### src/rtl/spec_free_list.sv
`default_nettype none
// +--------------------------------------------------------------------------+
// | spec_free_list: speculative physical-tag free list, 4 pops/4 pushes per  |
// | cycle, one-cycle refill to full on recovery.                             |
// | Revision: 1.0                                                            |
// +--------------------------------------------------------------------------+
module spec_free_list #(
  parameter int PHYS_REGS = 96,
  parameter int ARCH_REGS = 32,
  parameter int PHYS_LOG  = 7,
  parameter int DEPTH     = PHYS_REGS - ARCH_REGS,
  parameter int DEPTH_LOG = 6
) (
  input  logic                 clk,
  input  logic                 reset,
  input  logic                 reqValid0_i,
  input  logic                 reqValid1_i,
  input  logic                 reqValid2_i,
  input  logic                 reqValid3_i,
  output logic [PHYS_LOG-1:0]  freePhyReg0_o,
  output logic [PHYS_LOG-1:0]  freePhyReg1_o,
  output logic [PHYS_LOG-1:0]  freePhyReg2_o,
  output logic [PHYS_LOG-1:0]  freePhyReg3_o,
  output logic                 freeListEmpty_o,
  input  logic                 releasedValid0_i,
  input  logic                 releasedValid1_i,
  input  logic                 releasedValid2_i,
  input  logic                 releasedValid3_i,
  input  logic [PHYS_LOG-1:0]  releasedPhyMap0_i,
  input  logic [PHYS_LOG-1:0]  releasedPhyMap1_i,
  input  logic [PHYS_LOG-1:0]  releasedPhyMap2_i,
  input  logic [PHYS_LOG-1:0]  releasedPhyMap3_i,
  input  logic                 recoverFlag_i,
  output logic [DEPTH_LOG:0]   freeCount_o,
  output logic                 overflow_o
);

  localparam int c_SLOTS = 4;

  logic [PHYS_LOG-1:0]  r_entry [DEPTH];
  logic [DEPTH_LOG-1:0] r_headPtr;
  logic [DEPTH_LOG-1:0] r_tailPtr;
  logic [DEPTH_LOG:0]   r_count;
  logic                 r_overflow;

  logic [c_SLOTS-1:0]   w_req;
  logic [c_SLOTS-1:0]   w_relValid;
  logic [PHYS_LOG-1:0]  w_relTag   [c_SLOTS];
  logic [DEPTH_LOG-1:0] w_readIdx  [c_SLOTS];
  logic [DEPTH_LOG-1:0] w_writeIdx [c_SLOTS];
  logic [c_SLOTS-1:0]   w_writeEn;
  logic [2:0]           w_reqCnt;
  logic [2:0]           w_popCnt;
  logic [2:0]           w_pushReq;
  logic [2:0]           w_pushCnt;
  logic [DEPTH_LOG:0]   w_room;
  logic [DEPTH_LOG-1:0] w_tailNext;
  logic                 w_empty;
  logic                 w_ovfNow;

  assign w_req      = {reqValid3_i, reqValid2_i, reqValid1_i, reqValid0_i};
  assign w_relValid = {releasedValid3_i, releasedValid2_i, releasedValid1_i, releasedValid0_i};
  assign w_relTag[0] = releasedPhyMap0_i;
  assign w_relTag[1] = releasedPhyMap1_i;
  assign w_relTag[2] = releasedPhyMap2_i;
  assign w_relTag[3] = releasedPhyMap3_i;

  always_comb begin
    w_empty    = r_count < (DEPTH_LOG+1)'(c_SLOTS);
    w_reqCnt   = '0;
    w_pushReq  = '0;
    w_pushCnt  = '0;
    w_writeEn  = '0;
    for (int k = 0; k < c_SLOTS; k++) begin
      w_readIdx[k] = r_headPtr + DEPTH_LOG'(w_reqCnt);
      w_reqCnt     = w_reqCnt + 3'(w_req[k]);
    end
    // Recovery rebuilds the head from the tail, so no tag is consumed that cycle.
    w_popCnt = (w_empty || recoverFlag_i) ? 3'd0 : w_reqCnt;
    w_room   = (DEPTH_LOG+1)'(DEPTH) - r_count + (DEPTH_LOG+1)'(w_popCnt);
    for (int k = 0; k < c_SLOTS; k++) begin
      w_writeIdx[k] = r_tailPtr + DEPTH_LOG'(w_pushCnt);
      if (w_relValid[k]) begin
        if ((DEPTH_LOG+1)'(w_pushReq) < w_room) begin
          w_writeEn[k] = 1'b1;
          w_pushCnt    = w_pushCnt + 3'd1;
        end
        w_pushReq = w_pushReq + 3'd1;
      end
    end
    w_ovfNow   = (w_pushReq != w_pushCnt);
    w_tailNext = r_tailPtr + DEPTH_LOG'(w_pushCnt);
  end

  always_ff @(posedge clk or negedge reset) begin
    if (!reset) begin
      for (int i = 0; i < DEPTH; i++) begin
        r_entry[i] <= PHYS_LOG'(ARCH_REGS + i);
      end
      r_headPtr  <= '0;
      r_tailPtr  <= '0;
      r_count    <= (DEPTH_LOG+1)'(DEPTH);
      r_overflow <= 1'b0;
    end else begin
      for (int k = 0; k < c_SLOTS; k++) begin
        if (w_writeEn[k]) begin
          r_entry[w_writeIdx[k]] <= w_relTag[k];
        end
      end
      r_tailPtr <= w_tailNext;
      if (recoverFlag_i) begin
        r_headPtr <= w_tailNext;
        r_count   <= (DEPTH_LOG+1)'(DEPTH);
      end else begin
        r_headPtr <= r_headPtr + DEPTH_LOG'(w_popCnt);
        r_count   <= r_count + (DEPTH_LOG+1)'(w_pushCnt) - (DEPTH_LOG+1)'(w_popCnt);
      end
      if (w_ovfNow) begin
        r_overflow <= 1'b1;
      end
    end
  end

  assign freePhyReg0_o   = r_entry[w_readIdx[0]];
  assign freePhyReg1_o   = r_entry[w_readIdx[1]];
  assign freePhyReg2_o   = r_entry[w_readIdx[2]];
  assign freePhyReg3_o   = r_entry[w_readIdx[3]];
  assign freeListEmpty_o = w_empty;
  assign freeCount_o     = r_count;
  assign overflow_o      = r_overflow;

endmodule
`default_nettype wire

### config.mk
export PLATFORM = ihp-sg13g2
export DESIGN_NAME = spec_free_list
export DESIGN_NICKNAME = d
export VERILOG_FILES = /design/src/rtl/spec_free_list.sv
export SDC_FILE = /design/constraint.sdc
export NUM_CORES = 2
export LEC_CHECK = 0
export ABC_CLOCK_PERIOD_IN_PS = 3060
export BUFFER_PORTS_ARGS = -buffer_cell sg13g2_buf_2
export CAP_MARGIN = 25
export CORE_UTILIZATION = 25
export DETAILED_ROUTE_END_ITERATION = 6
export GPL_ROUTABILITY_DRIVEN = 0
export PLACE_DENSITY = 0.51
export SLEW_MARGIN = 20
export SYNTH_ARGS = -nofsm -noshare
export SYNTH_HDL_FRONTEND = slang
export SYNTH_SLANG_ARGS = --single-unit
### constraint.sdc
create_clock -name clk -period 3.06 [get_ports clk]
set_input_delay 0.306 -clock clk [delete_from_list [all_inputs] [get_ports clk]]
set_output_delay 0.306 -clock clk [all_outputs]
set_load 0.02 [all_outputs]
==> flow_summary.ini <==
[sta]
maxSlewViolCount = 0
fin_skew_ns = 0.236
fin_ws_ns = -0.0820
drv_fanout = 1
finalHoldViolCount = 0
hold_ws_ns = 0.128
maxSlewHeadroom = 0.713
rsz0062_at_grt = yes
fmax_mhz = 318
worst_pin_slew_ns = 0.721
min_period_over_period = 1.03
final-setup-viol-count = 34
finalCriticalPeriod_ns = 3.14

[die]
rows = 155
initial_core_util = 0.252
die_h_microns = 626
core_area_sq_um = 346000
dieArea_sq_um = 391000
ios = 76
tap_cells = 0
die_w_microns = 626

[job]
max_cap_viol_count = 0

[global_route]
grt_use_metal2 = 0.254
grt.busiest_layer = Metal2
grt_pass1_wl_mm = 520
grt_max_degree = 17
overflow = 0
metal4_usage = 0.0315
first_global_vias = 50700
globalRoutemetal3Util = 0.214
antenna_found_initial = 2
grt_util_all_layers = 0.126

[drt]
antenna_left = 0
wirelength_mm = 397
post_drt_wl_per_cell_microns = 61.6
via_per_inst = 8.47
dr.first_iter.drc_count = 6721
firstDrtPassIters = 7
vias = 54700
drc = 14

[setup_path]
cp_max_fo = 8
critPathKind = reg2reg
r2r-start = freeCount_o[4]
critPathArrivalTime_ns = 3.59
crit_required_ns = 3.51
critical_path.startpoint = freeCount_o[4]
worstSetupStartpointType = register
cp-end-kind = register

[cts]
clock-sinks = 468
clk_path_buf_depth = 3
htree_num_levels = 4
clock_latency_ns = 0.62
cts_buffers = 76
cts_root_buf = buf_16
tritoncts = built
clkTransAtPathRegs_ns = 0.03

[pwr]
power.density_nw_per_um2 = 595
leakage_uw = 15.9
p_total_uw = 59800
irDropWorstVdd_uv = 25500

[layout]
diodes = 0
layout-drive-gt1-share = 0.171
finalNetCount = 6485
fillers = 23200
areaGrowthSynthToFinish_pct = 15.4

[synthesis]
synth_area_per_cell_sq_um = 14.9
synth-seq-cells = 468
synthFlopType = dfrbpq_1
yosysWarnings = 1
synth_area_sq_um = 87200
seq_area_frac_synth = 0.263
syn_inst = 5837
synth_area_leaders = dfrbpq_1 26%, mux4_1 24%, buf_1 8.0%
ys_types = 40
yosys-top-cells-count = 962 x buf_1, 924 x nand2_1, 539 x mux4_1
post-synth-top-count-cell = buf_1
synth_top_area_frac = 0.263
synth_top_area_cell = dfrbpq_1
syn_nets = 5876

[place]
dp_hpwl_mm = 324
dp_slack_ns = -0.508
portBuffers = 75

[hold_path]
hp-start = releasedPhyMap1_i[6]
holdCritPathClass = in2reg

[run_status]
status = finished with violations
violations = design-rule violations, max-fanout violations, negative setup slack
sequential cells by signal (all words and copies together) (netlist names):
name / flops
freeCount_o: 7
overflow_o: 1
r_entry: 448
r_headPtr: 6
r_tailPtr: 6
cells by family after synthesis:
kind of cell / share of synthesized area
AOI/OAI and AO/OA: 0.124
muxes: 0.246
DFF: 0.263
and+or+nand+nor: 0.216
xor gates and xnor gates: 0.0110
buffers and inverters: 0.140
final timing paths:
path | depth (start not counted) | slack [ns] | end
worst max-delay path | 24 | -0.08 | r_entry[358]
worst min register to register | 2 | 0.29 | r_entry[154]
worst min-delay path | 3 | 0.13 | r_entry[419]
worst max register to register | 24 | -0.08 | r_entry[358]
min in group asynchronous | 2 | 0.33 | r_entry[377]
max in group asynchronous | 5 | 1.76 | r_entry[98]
cells in the final DEF (no fill, tap or decap), types with 129 or more instances in the layout:
master,instances
nand2_1,848
a22oi_1,437
mux4_1,539
inv_1,214
dfrbpq_1,461
buf_4,129
buf_8,255
nand3_1,297
nor2_1,304
o21ai_1,221
nand4_1,291
buf_2,382
buf_1,1000
a221oi_1,134
worst max-delay path, cell delays in order, from the launching register on:
cell and delay, ns:
dfrbpq_2 0.18, nor3_2 0.14, buf_2 0.13, buf_2 0.08, a21o_2 0.13, o21ai_1 0.08, a221oi_1 0.20, xnor2_1 0.14
buf_1 0.10, o21ai_1 0.13, buf_2 0.14, and2_2 0.14, a221oi_1 0.09, o21ai_1 0.16, buf_8 0.12, xnor2_1 0.11
buf_4 0.15, buf_1 0.17, and2_1 0.15, buf_8 0.10, buf_1 0.10, a21oi_2 0.09, buf_4 0.10, nand2_1 0.06
nand4_1 0.15
where the power goes:
group	total [uW]	internal, uW	switching, uW
Combinational	38400	19800	18600
Clock	6140	3910	2220
Sequential	15200	12000	3250
Total	59800	35700	24100
cell type report:
| cell class | count | area [sq um] | share of cell area |
|---|---|---|---|
| Inverter | 222 | 1240 | 0.0123 |
| Clock inverter | 1 | 5.44 | 0.0000541 |
| Sequential cell | 468 | 22900 | 0.228 |
| Clock buffer | 82 | 3700 | 0.0368 |
| Timing Repair Buffer | 1797 | 19900 | 0.198 |
| Multi-Input combinational cell | 3881 | 52800 | 0.525 |
stage by stage:
step           area, sq um  instances  setup TNS (ns)   util
2_1_floorplan        87200       5837               0      -
6_report            101000       6451           -1.01  0.291
3_3_place_gp         93300       6241         -102.82  0.270
3_5_place_dp         93300       6241         -105.22  0.270
5_1_grt             101000       6451          -14.22  0.291
4_1_cts              97400       6344               0  0.282
timing repair:
item / 4_1_cts / 5_1_grt
hold endpoints to repair: 0 / 7
resized for setup: 55 / 376
gates cloned: 0 / 0
hold buffers: 0 / 5
setup endpoints to repair: 459 / 307
pin swaps: 15 / 133
setup buffers: 21 / 108
routing by layer:
metal | up-vias | routed length [microns]
Metal1 | 22900 | -
Metal2 | 26500 | 151000
Metal3 | 4766 | 183000
Metal4 | 552 | 53100
Metal5 | - | 10100
(Power assumes the default switching activity.)
